[src/rtl/tone_seq_pkg.sv]
// Shared types and default sizing for the tone sequencer slice.
package tone_seq_pkg;

    localparam int unsigned DEF_CNT_W     = 24;
    localparam int unsigned DEF_NUM_STEPS = 8;
    localparam int unsigned DEF_IDX_W     = $clog2(DEF_NUM_STEPS);

    typedef enum logic [1:0] {
        IDLE,
        LOAD,
        RUN,
        DONE
    } seq_state_t;

    typedef struct packed {
        logic [DEF_CNT_W-1:0] half_period;
        logic [7:0]           repeats;
    } step_entry_t;

    // A repeat count of zero plays the step once.
    function automatic logic [7:0] eff_repeats(input logic [7:0] r);
        return (r == 8'd0) ? 8'd1 : r;
    endfunction

endpackage

[src/rtl/half_period_divider.sv]
// Loadable down-counter; tick marks the last cycle of a half period.
module half_period_divider
    import tone_seq_pkg::*;
#(
    parameter int unsigned CNT_W = DEF_CNT_W
) (
    input  logic             clk,
    input  logic             rst_n,
    input  logic             load,
    input  logic [CNT_W-1:0] load_val,
    output logic             tick
);

    logic [CNT_W-1:0] cnt;

    // Count down to zero and hold there until reloaded.
    always_ff @(posedge clk) begin
        if (!rst_n) begin
            cnt <= '0;
        end else if (load) begin
            cnt <= load_val;
        end else if (cnt != '0) begin
            cnt <= cnt - CNT_W'(1);
        end
    end

    assign tick = (cnt == '0);

endmodule

[src/rtl/tone_sequencer.sv]
// Programmable square-wave tone sequencer: steps through a table of
// {half_period, repeats} entries and drives a single square-wave output.
module tone_sequencer
    import tone_seq_pkg::*;
#(
    parameter int unsigned CLOCK_FREQUENCY = 12000000,
    parameter int unsigned NUM_STEPS       = DEF_NUM_STEPS,
    parameter int unsigned CNT_W           = DEF_CNT_W,
    localparam int unsigned IDX_W          = $clog2(NUM_STEPS)
) (
    input  logic             clk,
    input  logic             rst_n,
    input  logic             cfg_we,
    input  logic [IDX_W-1:0] cfg_addr,
    input  logic [CNT_W-1:0] cfg_half_period,
    input  logic [7:0]       cfg_repeats,
    input  logic             start,
    input  logic             stop,
    input  logic             loop_en,
    output logic             busy,
    output logic             done,
    output logic [IDX_W-1:0] step_idx,
    output logic             sq_wave
);

    typedef struct packed {
        logic [CNT_W-1:0] half_period;
        logic [7:0]       repeats;
    } entry_t;

    localparam logic [CNT_W-1:0] DEF_HALF = CNT_W'(CLOCK_FREQUENCY / 2);
    localparam logic [IDX_W-1:0] LAST_IDX = IDX_W'(NUM_STEPS - 1);

    entry_t           step_tbl [NUM_STEPS];
    entry_t           cur;
    seq_state_t       state;
    logic [CNT_W-1:0] reload;
    logic [7:0]       remaining;
    logic             div_load;
    logic [CNT_W-1:0] div_load_val;
    logic             tick;

    assign cur = step_tbl[step_idx];

    // Step table: reset restores a single 1 Hz period; writes only while idle.
    always_ff @(posedge clk) begin
        if (!rst_n) begin
            for (int unsigned i = 0; i < NUM_STEPS; i++) begin
                step_tbl[i] <= (i == 0) ? entry_t'{DEF_HALF, 8'd1} : '0;
            end
        end else if (cfg_we && !busy) begin
            step_tbl[cfg_addr] <= entry_t'{cfg_half_period, cfg_repeats};
        end
    end

    // Divider reload: a fresh half period on LOAD, the stored one on every RUN tick.
    always_comb begin
        div_load     = 1'b0;
        div_load_val = reload;
        if (state == LOAD) begin
            div_load     = 1'b1;
            div_load_val = cur.half_period - CNT_W'(1);
        end else if (state == RUN && tick) begin
            div_load = 1'b1;
        end
    end

    half_period_divider #(
        .CNT_W(CNT_W)
    ) u_div (
        .clk      (clk),
        .rst_n    (rst_n),
        .load     (div_load),
        .load_val (div_load_val),
        .tick     (tick)
    );

    // Sequencer FSM with registered outputs.
    always_ff @(posedge clk) begin
        if (!rst_n) begin
            state     <= IDLE;
            sq_wave   <= 1'b0;
            busy      <= 1'b0;
            done      <= 1'b0;
            step_idx  <= '0;
            remaining <= '0;
            reload    <= '0;
        end else begin
            done <= 1'b0;
            if (stop) begin
                state    <= IDLE;
                sq_wave  <= 1'b0;
                busy     <= 1'b0;
                step_idx <= '0;
            end else begin
                case (state)
                    IDLE: begin
                        sq_wave <= 1'b0;
                        if (start) begin
                            state    <= LOAD;
                            busy     <= 1'b1;
                            step_idx <= '0;
                        end
                    end
                    LOAD: begin
                        if (cur.half_period == '0) begin
                            state   <= DONE;
                            done    <= 1'b1;
                            sq_wave <= 1'b0;
                        end else begin
                            state     <= RUN;
                            sq_wave   <= 1'b1;
                            reload    <= cur.half_period - CNT_W'(1);
                            remaining <= eff_repeats(cur.repeats);
                        end
                    end
                    RUN: begin
                        if (tick) begin
                            if (sq_wave) begin
                                sq_wave <= 1'b0;
                            end else if (remaining > 8'd1) begin
                                remaining <= remaining - 8'd1;
                                sq_wave   <= 1'b1;
                            end else if (step_idx == LAST_IDX) begin
                                state <= DONE;
                                done  <= 1'b1;
                            end else begin
                                step_idx <= step_idx + IDX_W'(1);
                                state    <= LOAD;
                            end
                        end
                    end
                    DONE: begin
                        sq_wave  <= 1'b0;
                        step_idx <= '0;
                        if (loop_en) begin
                            state <= LOAD;
                        end else begin
                            state <= IDLE;
                            busy  <= 1'b0;
                        end
                    end
                    default: begin
                        state <= IDLE;
                        busy  <= 1'b0;
                    end
                endcase
            end
        end
    end

endmodule
[config.mk]
export PLATFORM = asap7
export DESIGN_NAME = tone_sequencer
export DESIGN_NICKNAME = d
export VERILOG_FILES = /design/src/rtl/tone_seq_pkg.sv /design/src/rtl/half_period_divider.sv /design/src/rtl/tone_sequencer.sv
export SDC_FILE = /design/constraint.sdc
export NUM_CORES = 1
export LEC_CHECK = 0
export BUFFER_PORTS_ARGS = -buffer_cell BUFx2_ASAP7_75t_R
export CELL_PAD_IN_SITES_DETAIL_PLACEMENT = 0
export CELL_PAD_IN_SITES_GLOBAL_PLACEMENT = 2
export CORE_MARGIN = 1
export CORE_UTILIZATION = 44
export CORNER = WC
export CTS_CLUSTER_DIAMETER = 30
export DETAILED_ROUTE_END_ITERATION = 10
export HOLD_SLACK_MARGIN = 8.0
export PLACE_DENSITY = 0.86
export RECOVER_POWER = 50
export SYNTH_ARGS = -nofsm -noshare
export SYNTH_HDL_FRONTEND = slang
export SYNTH_SLANG_ARGS = --single-unit
[constraint.sdc]
# times in ps, capacitances in fF
create_clock -name clk -period 1220 [get_ports clk]
set_clock_uncertainty 20 [all_clocks]
set_input_delay 61 -clock clk [delete_from_list [all_inputs] [get_ports clk]]
set_output_delay 61 -clock clk [all_outputs]
set_load 1 [all_outputs]
==> results of run 1 <==
==> where the power goes <==
| part | switching (mW) | internal, mW | leakage, nW |
|---|---|---|---|
| logic | 0.0438 | 0.0553 | 2370 |
| registers | 0.0101 | 0.269 | 838 |
| clock network | 0.0857 | 0.0984 | 157 |
==> worst paths after layout <==
| kind | from | end | cells past startpoint |
|---|---|---|---|
| max | flop | reload[8] | 8 |
| min | cfg_half_period[19] | step_tbl[2][27] | 4 |
| max reg2reg | flop | reload[8] | 8 |
| min reg2reg | reload[12] | u_div.cnt[12] | 1 |
==> flip-flops by register name (all words and copies together) (netlist names), named ones only <==
name       flops
reload        24
u_div.cnt     24
busy           1
sq_wave        1
remaining      8
state          2
step_idx       3
done           1
step_tbl     256
==> kinds of logic (layout without fill, tap and decap cells) <==
logic type,Yosys count,count (layout),synth area share (%)
XOR/XNOR,41,41,2.760
AO/OA/AOI/OAI,540,540,22.80
buffers and inverters,454,471,11.35
flip-flops,323,323,39.53
AND/OR/NAND/NOR,633,633,23.55
==> placed cells by master (no fill, tap or decap), types with 3 or more instances in the layout <==
master and n:
OA211x2_ASAP7_75t_R 151, XOR2x2_ASAP7_75t_R 15, OA21x2_ASAP7_75t_R 40, DFFHQNx1_ASAP7_75t_R 320, XNOR2x2_ASAP7_75t_R 26, BUFx2_ASAP7_75t_R 155, AND3x1_ASAP7_75t_R 293, AO21x1_ASAP7_75t_R 300
BUFx4f_ASAP7_75t_R 5, INVx1_ASAP7_75t_R 280, BUFx5_ASAP7_75t_R 4, AND2x2_ASAP7_75t_R 38, AO32x1_ASAP7_75t_R 7, OR3x1_ASAP7_75t_R 53, AND5x1_ASAP7_75t_R 7, NOR2x1_ASAP7_75t_R 25
OR2x2_ASAP7_75t_R 8, BUFx16f_ASAP7_75t_R 18, AO22x1_ASAP7_75t_R 8, AOI21x1_ASAP7_75t_R 14, AO221x1_ASAP7_75t_R 3, NAND2x1_ASAP7_75t_R 181, BUFx8_ASAP7_75t_R 4, OAI21x1_ASAP7_75t_R 9
OR4x1_ASAP7_75t_R 14, AND4x1_ASAP7_75t_R 7, OR5x1_ASAP7_75t_R 6
==> critical path, delay by kind of cell, from the launching register on <==
kind,cells,cell delay (ps)
flops,1,154
buf+inv,1,130
simple gates,4,415
compound gates,3,243
==> metal layers <==
| layer | wire length, um | share of wire [%] | global-route usage, % |
|---|---|---|---|
| M4 | 508 | 8.7 | 1.520 |
| M6 | 0 | 0 | 0 |
| M7 | 0 | 0 | 0 |
| M2 | 2423 | 41 | 27.07 |
| M3 | 2827 | 48 | 21.69 |
| M5 | 81 | 1.4 | 1.326 |
==> timing repair <==
action                                 in CTS  in global routing
setup endpoints to repair                   0                  0
hold buffers                               79                  1
endpoints found under the hold margin     264                  1
==> metrics by stage <==
step	power (mW)	hold slack (ps)	area, um^2	utilization [%]	worst slack [ps]
final	0.5654	13.53	247.8	46.51	211.6
after global placement	0.3848	58.57	234.4	43.99	237.1
after CTS	0.5671	8.009	247.8	46.50	223.2
after global routing	0.5792	8.487	247.8	46.51	179.2
after detailed placement	0.3852	58.97	234.4	43.99	226.6
after floorplan	0.3747	53.72	238.3	-	476.3
==> final cells by class <==
| cell class | instances | area, um^2 | share of cell area (%) |
|---|---|---|---|
| clock buffers | 34 | 7.596 | 3.065 |
| well taps | 170 | 4.957 | 2.000 |
| repair buffers | 155 | 11.61 | 4.683 |
| multi-input cells | 1214 | 117.0 | 47.22 |
| inverters | 282 | 12.39 | 5.001 |
| flip-flops and latches | 323 | 94.26 | 38.03 |
==> flow_summary.ini, run 1 <==
[critical_path]
worstPathArrival_ps = 1095
crit_path_end_kind = flop
rrSetupSlack_ps = 212
crit_path_required_time_ps = 1306
crit_path_max_incr_delay_ps = 154
critical_path_cell_list = INVx2, OA211x2, OR3x1, AO22x2, OR5x1, OR5x1, NAND2x2, OA211x2
crit_path_max_fanout = 37
timing.critical_path.slowest_stage_cell = DFFHQNx2_ASAP7_75t_R
setup.worst_path.class = flop to flop
worst_setup_path_start_kind = flop

[finish]
final-instance-count-excl-fill = 2178
synthToLayoutAreaGrowth_pct = 4.021
drive_above_1_share_pct = 23.75
antennaDiodeCount = 0
final_net_count = 2037
fillers = 2723

[logic_synthesis]
ys_dominant_reg_cell = DFFHQNx1_ASAP7_75t_R
postSynth.asyncResetShare_pct = 0
postSynthAreaPerCell_um2 = 0.1197
mappedNetlistNets = 2032
ys_top_cells_by_count = DFFHQNx1_ASAP7_75t_R (323), AO21x1_ASAP7_75t_R (300), AND3x1_ASAP7_75t_R (293)
netlist.top_cell.by_area = DFFHQNx1_ASAP7_75t_R
yosysWarningCount = 1
synth.most_common_cell = DFFHQNx1_ASAP7_75t_R
synth_area_um2 = 238.3
share_of_synthesized_area_occupied_by_flip_flops_and_latches_pct = 39.53
netlist-cell-type-count = 37
synthesis.instances = 1991
synth_seq_cells = 323
synthTopCellsByArea = DFFHQNx1_ASAP7_75t_R (40%), AO21x1_ASAP7_75t_R (11%), AND3x1_ASAP7_75t_R (11%), OA211x2_ASAP7_75t_R (7.4%), NAND2x1_ASAP7_75t_R (6.6%)
yosysTopAreaCellShare_pct = 39.53

[cts]
clkTransAtPathRegs_ps = 22
clock_tree_root_buffer_cell = BUFx8_ASAP7_75t_R
clock_tree.buffer_depth = 3
clkLatencyLatePin_ps = 130
cts.sink_count = 323
number_of_buffers_added_by_the_clock_tree_synthesis_step = 20
post_cts.repair.setup_buffers = 0
cts_resized = 0
cts_max_level = 1
tritoncts = built

[drt]
drt_wl_total_um = 5840
viasPerCell = 8.079
via_count = 17600
dr.pass1.iters = 4
drc = 0
antenna_left = 0
wl_per_cell_um = 2.681
drt_iter0_markers = 563

[floorplanning]
die_width_um = 25.27
die_height_um = 25.27
io_pins = 47
number_of_standard_cell_rows_in_the_floorplan = 85
fp.coreArea_um2 = 532.9
dieArea_um2 = 638.5
initial_util_pct = 44.71

[timing]
setup_violations = 0
finalHoldViolations = 0
slew_headroom_pct = 16.20
max_clock_freq_mhz = 991.7
layout_worst_path_cycle_share_pct = 82.66
timing_worst_slew_pin_value_ps = 268.2
slew_violations = 0
tns_ps = 0
rsz0062_at_grt = no
period_minus_slack_ps = 1008

[run_status]
outcome = complete, no violations

[place]
dp_hpwl_um = 3407
routability_congestion_estimate = 0.5574
post-place-cells = 2064
io_buffer_count = 46

[global_route]
grt_start_max_net_pins = 87
first_global_vias = 15250
globalRouteOverflowTotal = 0
wire_length_of_the_first_global_routing_pass_um = 8661
groute.usage.overall_pct = 10.66

[power_and_ir_drop]
worst_ir_drop_vdd_mv = 0.9372
p_leak_nw = 3365
cell_pwr_density_nw_per_um2 = 2281

[worst_hold_path]
timing.hold.worst.class = input pin to flop

[run]
max_cap_viol_count = 0
Power figures use the tool's default switching activity.
==> run 2, diff against run 1 <==
--- a/config.mk
+++ b/config.mk
@@ -5,16 +5,17 @@
 export SDC_FILE = /design/constraint.sdc
 export NUM_CORES = 1
 export LEC_CHECK = 0
+export ABC_AREA = 1
 export BUFFER_PORTS_ARGS = -buffer_cell BUFx2_ASAP7_75t_R
 export CELL_PAD_IN_SITES_DETAIL_PLACEMENT = 0
 export CELL_PAD_IN_SITES_GLOBAL_PLACEMENT = 2
 export CORE_MARGIN = 1
-export CORE_UTILIZATION = 44
+export CORE_UTILIZATION = 42
 export CORNER = WC
 export CTS_CLUSTER_DIAMETER = 30
 export DETAILED_ROUTE_END_ITERATION = 10
 export HOLD_SLACK_MARGIN = 8.0
-export PLACE_DENSITY = 0.86
+export PLACE_DENSITY = 0.83
 export RECOVER_POWER = 50
 export SYNTH_ARGS = -nofsm -noshare
 export SYNTH_HDL_FRONTEND = slang
==> constraint.sdc (replaced) <==
# times in ps, capacitances in fF
create_clock -name clk -period 1060 [get_ports clk]
set_clock_uncertainty 20 [all_clocks]
set_input_delay 53 -clock clk [delete_from_list [all_inputs] [get_ports clk]]
set_output_delay 53 -clock clk [all_outputs]
set_load 1 [all_outputs]
==> flow_summary.ini, run 2 <==
[critical_path]
worst_setup_path_start_kind = flop
worstPathArrival_ps = 1049
crit_path_required_time_ps = 1166
rrSetupSlack_ps = 117
worstReg2RegEnd = step_tbl[4][10]
crit_path_max_fanout = 120
setup.worst_path.class = flop to flop
crit_path_end_kind = flop
worstRegToRegCells = 6
crit-reg2reg-launch = busy

[global_route]
wire_length_of_the_first_global_routing_pass_um = 8706
first_global_vias = 15960
groute.usage.overall_pct = 9.207
grt_start_max_net_pins = 133
globalRouteOverflowTotal = 0

[timing]
slew_violations = 254
rsz0062_at_grt = no
timing_worst_slew_pin_value_ps = 669.3
setup_violations = 0
timing.hold.ws_ps = 12.49
slew_headroom_pct = -109.1
max_clock_freq_mhz = 1060
tns_ps = 0
period_minus_slack_ps = 943.2
layout_worst_path_cycle_share_pct = 88.98
finalHoldViolations = 0

[drt]
dr.pass1.iters = 4
via_count = 17500
drt_wl_total_um = 5676
wl_per_cell_um = 2.506
viasPerCell = 7.725
drt_iter0_markers = 345
antenna_left = 0
drc = 0

[finish]
seq_area_um2 = 94.26
final_cell_area_um2 = 263.8
layout.cells.most_common_list = DFFHQNx1_ASAP7_75t_R (320), INVx1_ASAP7_75t_R (310), AO32x1_ASAP7_75t_R (246)
multi_input_area_um2 = 124.8
biggestRegsByFlops = step_tbl x256, reload x24, u_div.cnt x24
final-instance-count-excl-fill = 2265
fillers = 3075
final_common_cell = DFFHQNx1_ASAP7_75t_R
largest_reg_flops = 256
final_net_count = 2061
drive_above_1_share_pct = 19.22
antennaDiodeCount = 0
synthToLayoutAreaGrowth_pct = -0.6535
register_with_the_highest_flop_count = step_tbl

[logic_synthesis]
mappedNetlistNets = 2223
netlist-cell-type-count = 35
synthTopCellsByArea = DFFHQNx1_ASAP7_75t_R (35%), AO32x1_ASAP7_75t_R (11%), BUFx2_ASAP7_75t_R (9.8%), AOI21x1_ASAP7_75t_R (7.6%), NAND2x1_ASAP7_75t_R (5.5%)
yosysWarningCount = 1
synth_area_um2 = 265.5
synthesis.instances = 2182
ys_top_cells_by_count = BUFx2_ASAP7_75t_R (358), DFFHQNx1_ASAP7_75t_R (323), INVx1_ASAP7_75t_R (310)
synth.most_common_cell = BUFx2_ASAP7_75t_R
netlist.top_cell.by_area = DFFHQNx1_ASAP7_75t_R
yosysTopAreaCellShare_pct = 35.48
ys_dominant_reg_cell = DFFHQNx1_ASAP7_75t_R
synth_seq_cells = 323
postSynth.asyncResetShare_pct = 0
share_of_synthesized_area_occupied_by_flip_flops_and_latches_pct = 35.48
postSynthAreaPerCell_um2 = 0.1217

[place]
detailed_place.area_um2 = 245.7
io_buffer_count = 46
dp_hpwl_um = 3417
routability_congestion_estimate = 0.5432
post-place-cells = 2091

[floorplanning]
io_pins = 47
die_width_um = 27.14
dieArea_um2 = 736.6
fp.coreArea_um2 = 623.7
initial_util_pct = 42.56
die_height_um = 27.14
number_of_standard_cell_rows_in_the_floorplan = 92

[cts]
tritoncts = built
clkLatencyLatePin_ps = 133
clock_tree.buffer_depth = 3
cts.sink_count = 323
clkTransAtPathRegs_ps = 23
cts_resized = 0
clock_tree_root_buffer_cell = BUFx8_ASAP7_75t_R
number_of_buffers_added_by_the_clock_tree_synthesis_step = 20
cts_max_level = 1

[run_status]
failed_checks = slew limit
outcome = finished, violations left

[worst_hold_path]
hold_path_depth = 5
whs_endpoint = reload[3]
timing.hold.worst.class = input pin to flop
holdCritStartpoint = stop

[power_and_ir_drop]
p_leak_nw = 3182
worst_ir_drop_vdd_mv = 0.9266
finalPower_uw = 684.2
cell_pwr_density_nw_per_um2 = 2594

[run]
max_cap_viol_count = 0
-- run 2: changes by cell type after synthesis, sizes merged, moves of 99 or more --
| cell | delta |
|---|---|
| AO21 | -184 |
| AOI21 | +160 |
| NOR2 | +116 |
| AND3 | -275 |
| OAI21 | +99 |
| OA211 | -147 |
| AO32 | +239 |
| BUF | +226 |
-- run 2: cell type report --
cell class                      count  area share, %
Multi-Input combinational cell   1148          47.30
Sequential cell                   323          35.74
Timing Repair Buffer              214          6.064
Inverter                          313          5.240
Clock buffer                       31          2.753
Tap cell                          231          2.554
Clock inverter                      5         0.3483
-- run 2: report_power, final --
group	switching, mW	internal, mW
Clock	0.103	0.113
Sequential	0.0125	0.312
Combinational	0.0747	0.0662
-- run 2: through the flow --
step           utilization (%)  setup WS [ps]
3_5_place_dp             39.39          178.0
3_3_place_gp             39.39          188.4
5_1_grt                  42.29          100.8
2_1_floorplan                -          398.8
6_report                 42.29          116.8
4_1_cts                  42.30          170.4
-- run 2: worst max path at each step --
stage / start / endpoint / slack (ps) / depth (start not counted)
3_3_place_gp: flop / reload[10] / 188 / 15
6_report: busy / step_tbl[4][10] / 117 / 6
3_5_place_dp: flop / reload[9] / 178 / 15
4_1_cts: flop / reload[12] / 170 / 15
2_1_floorplan: flop / reload[20] / 399 / 15
5_1_grt: busy / step_tbl[4][10] / 101 / 6
-- run 2: what timing repair did --
item,in CTS,in global routing
hold buffers,137,1
hold endpoints to repair,276,1
setup buffers,0,0
-- run 2: metal layers --
layer / GRT usage (%) / up-vias / wire length [um]
M1: - / 6802 / -
M2: 23.30 / 9825 / 2384
M3: 18.56 / 805 / 2756
M4: 1.521 / 65 / 444
M5: 1.226 / 0 / 90
M6: 0 / 0 / 0
M7: 0 / - / 0
-- run 2: cells by family (layout without fill, tap and decap cells) --
family / count (synthesis) / count (layout) / share of synthesized area (%)
xor+xnor: 26 / 26 / 1.571
compound gates: 689 / 689 / 29.28
flops: 323 / 323 / 35.48
simple gates: 433 / 433 / 16.14
buf+inv: 711 / 563 / 17.53
-- run 2: worst max-delay path, stage by stage (launching register included) --
cell and delay [ps]:
DFFHQNx1_ASAP7_75t_R 117, AND4x1_ASAP7_75t_R 65, BUFx2_ASAP7_75t_R 275, AOI21x1_ASAP7_75t_R 201, BUFx2_ASAP7_75t_R 116, AO32x1_ASAP7_75t_R 71
BUFx2_ASAP7_75t_R 34
==> run 3, diff against run 2 <==
--- a/config.mk
+++ b/config.mk
@@ -17,6 +17,7 @@
 export HOLD_SLACK_MARGIN = 8.0
 export PLACE_DENSITY = 0.83
 export RECOVER_POWER = 50
+export REMOVE_ABC_BUFFERS = 1
 export SYNTH_ARGS = -nofsm -noshare
 export SYNTH_HDL_FRONTEND = slang
 export SYNTH_SLANG_ARGS = --single-unit
==> flow_summary.ini, run 3 (synthesized netlist as in run 2, its figures left out) <==
[critical_path]
crit_path_end_kind = flop
worst_path_most_repeated_cell = NAND2x1_ASAP7_75t_R
crit_path_max_incr_delay_ps = 147
worstReg2RegEnd = reload[23]
worstPathArrival_ps = 996
rrSetupSlack_ps = 147
setup.worst_path.class = flop to flop
crit_path_end = reload[23]
crit_path_required_time_ps = 1142
worst_setup_path_start_kind = flop
worstRegToRegCells = 14
critical_path_cell_list = BUFx5, AOI21x1, OAI21x1, NAND2x1, NAND2x1, NAND2x1, NOR2x2, NAND2x2, NOR3x1, AOI21x1, NAND2x2, BUFx2, AND2x2, NOR2x1
crit_path_max_fanout = 58
timing.critical_path.slowest_stage_cell = DFFHQNx3_ASAP7_75t_R

[floorplanning]
initial_util_pct = 42.56
dieArea_um2 = 736.6
fp.coreArea_um2 = 623.7
number_of_standard_cell_rows_in_the_floorplan = 92
io_pins = 47
die_height_um = 27.14
die_width_um = 27.14

[timing]
timing.hold.ws_ps = 12.76
layout_worst_path_cycle_share_pct = 86.15
period_minus_slack_ps = 913.2
timing_worst_slew_pin_value_ps = 474.3
rsz0062_at_grt = no
finalHoldViolations = 0
slew_violations = 110
setup_violations = 0
max_clock_freq_mhz = 1095
slew_headroom_pct = -48.22

[power_and_ir_drop]
share_seq_of_total_power_pct = 46.3
p_clk_share_pct = 33.4
net_switching_uw = 189.4
finalPower_uw = 701.5
cell_pwr_density_nw_per_um2 = 2655
cell_internal_pwr_uw = 508.9
worst_ir_drop_vdd_mv = 1.278
power.share.combinational_pct = 20.2
p_leak_nw = 3200
power.share.switching_pct = 27.00

[finish]
seq_area_um2 = 94.26
largest_reg_flops = 256
biggestRegsByFlops = step_tbl x256, reload x24, u_div.cnt x24
final_common_cell = DFFHQNx1_ASAP7_75t_R
register_with_the_highest_flop_count = step_tbl
antennaDiodeCount = 0
fillers = 3138
layout.cells.most_common_list = DFFHQNx1_ASAP7_75t_R (320), INVx1_ASAP7_75t_R (310), AO32x1_ASAP7_75t_R (246)
multi_input_area_um2 = 124.8
drive_above_1_share_pct = 18.94
synthToLayoutAreaGrowth_pct = -0.4942
final-instance-count-excl-fill = 2258
final_cell_area_um2 = 264.2
final_net_count = 2054

[run_status]
failed_checks = slew limit
outcome = finished, violations left

[cts]
clkTransAtPathRegs_ps = 24
tritoncts = built
clkLatencyLatePin_ps = 131
cts.sink_count = 323
number_of_buffers_added_by_the_clock_tree_synthesis_step = 20
cts_max_level = 1
clock_tree.buffer_depth = 3
clock_tree_root_buffer_cell = BUFx8_ASAP7_75t_R

[drt]
viasPerCell = 7.748
via_count = 17500
drt_iter0_markers = 345
wl_per_cell_um = 2.502
drc = 0
drt_wl_total_um = 5650
dr.pass1.iters = 4
antenna_left = 0

[global_route]
globalRouteOverflowTotal = 0
grt_start_max_net_pins = 87
first_global_vias = 15810
groute.usage.overall_pct = 9.084
wire_length_of_the_first_global_routing_pass_um = 8629

[place]
io_buffer_count = 46
routability_congestion_estimate = 0.5498
post-place-cells = 2093
dp_hpwl_um = 3489
detailed_place.area_um2 = 245.8

[run]
max_cap_viol_count = 0

[worst_hold_path]
timing.hold.worst.class = input pin to flop
[run 3: changes by cell type in the layout (fill, tap and decap cells not counted), sizes merged]
cell     delta
INV         +1
BUF         -7
CKINVDC     -1
[run 3: stage by stage]
step           setup WS, ps  util, %  TNS (ps)
3_5_place_dp          166.6    39.41         0
2_1_floorplan         -1367        -    -73733
5_1_grt               119.8    42.35         0
3_3_place_gp          176.5    39.41         0
4_1_cts               163.5    42.28         0
6_report              146.8    42.35         0
[run 3: worst max-delay path: cells and delay by family (launching register included)]
family                 cells  cell delay [ps]
AOI/OAI and AO/OA          3              143
and+or+nand+nor            9              346
DFF                        1              147
buffers and inverters      2              167
[run 3: final cells by class]
| cell class | count | share of cell area (%) |
|---|---|---|
| Multi-Input combinational cell | 1148 | 47.23 |
| Sequential cell | 323 | 35.68 |
| Timing Repair Buffer | 207 | 5.894 |
| Inverter | 313 | 5.232 |
| Clock buffer | 31 | 3.151 |
| Tap cell | 231 | 2.550 |
| Clock inverter | 5 | 0.2649 |
[run 3: what timing repair did]
item,in CTS,in global routing
gates resized for setup,0,0
setup buffers,0,0
hold buffers,122,7
hold endpoints to repair,274,15
[run 3: power by group through the flow]
stage	clock, mW	sequential (mW)	combinational, mW
floorplan	0	0.334	0.116
global placement	0	0.335	0.135
detailed placement	0	0.335	0.136
CTS	0.238	0.325	0.142
global route	0.246	0.326	0.150
finish	0.235	0.325	0.142
[run 3: routing by layer]
layer / wire (um) / GRT usage, %
M7: 0 / 0
M6: 0 / 0
M5: 74 / 1.035
M4: 406 / 1.191
M3: 2846 / 19.25
M2: 2322 / 22.31
[run 3: worst min path at each step]
stage / from / end / cells after the start
global route: cfg_half_period[5] / step_tbl[2][13] / 4
finish: cfg_half_period[8] / step_tbl[3][16] / 4
global placement: step_tbl[0][0] / step_tbl[0][0] / 1
floorplan: rst_n / reload[17] / 2
CTS: cfg_half_period[0] / step_tbl[3][8] / 4
detailed placement: step_tbl[0][0] / step_tbl[0][0] / 1
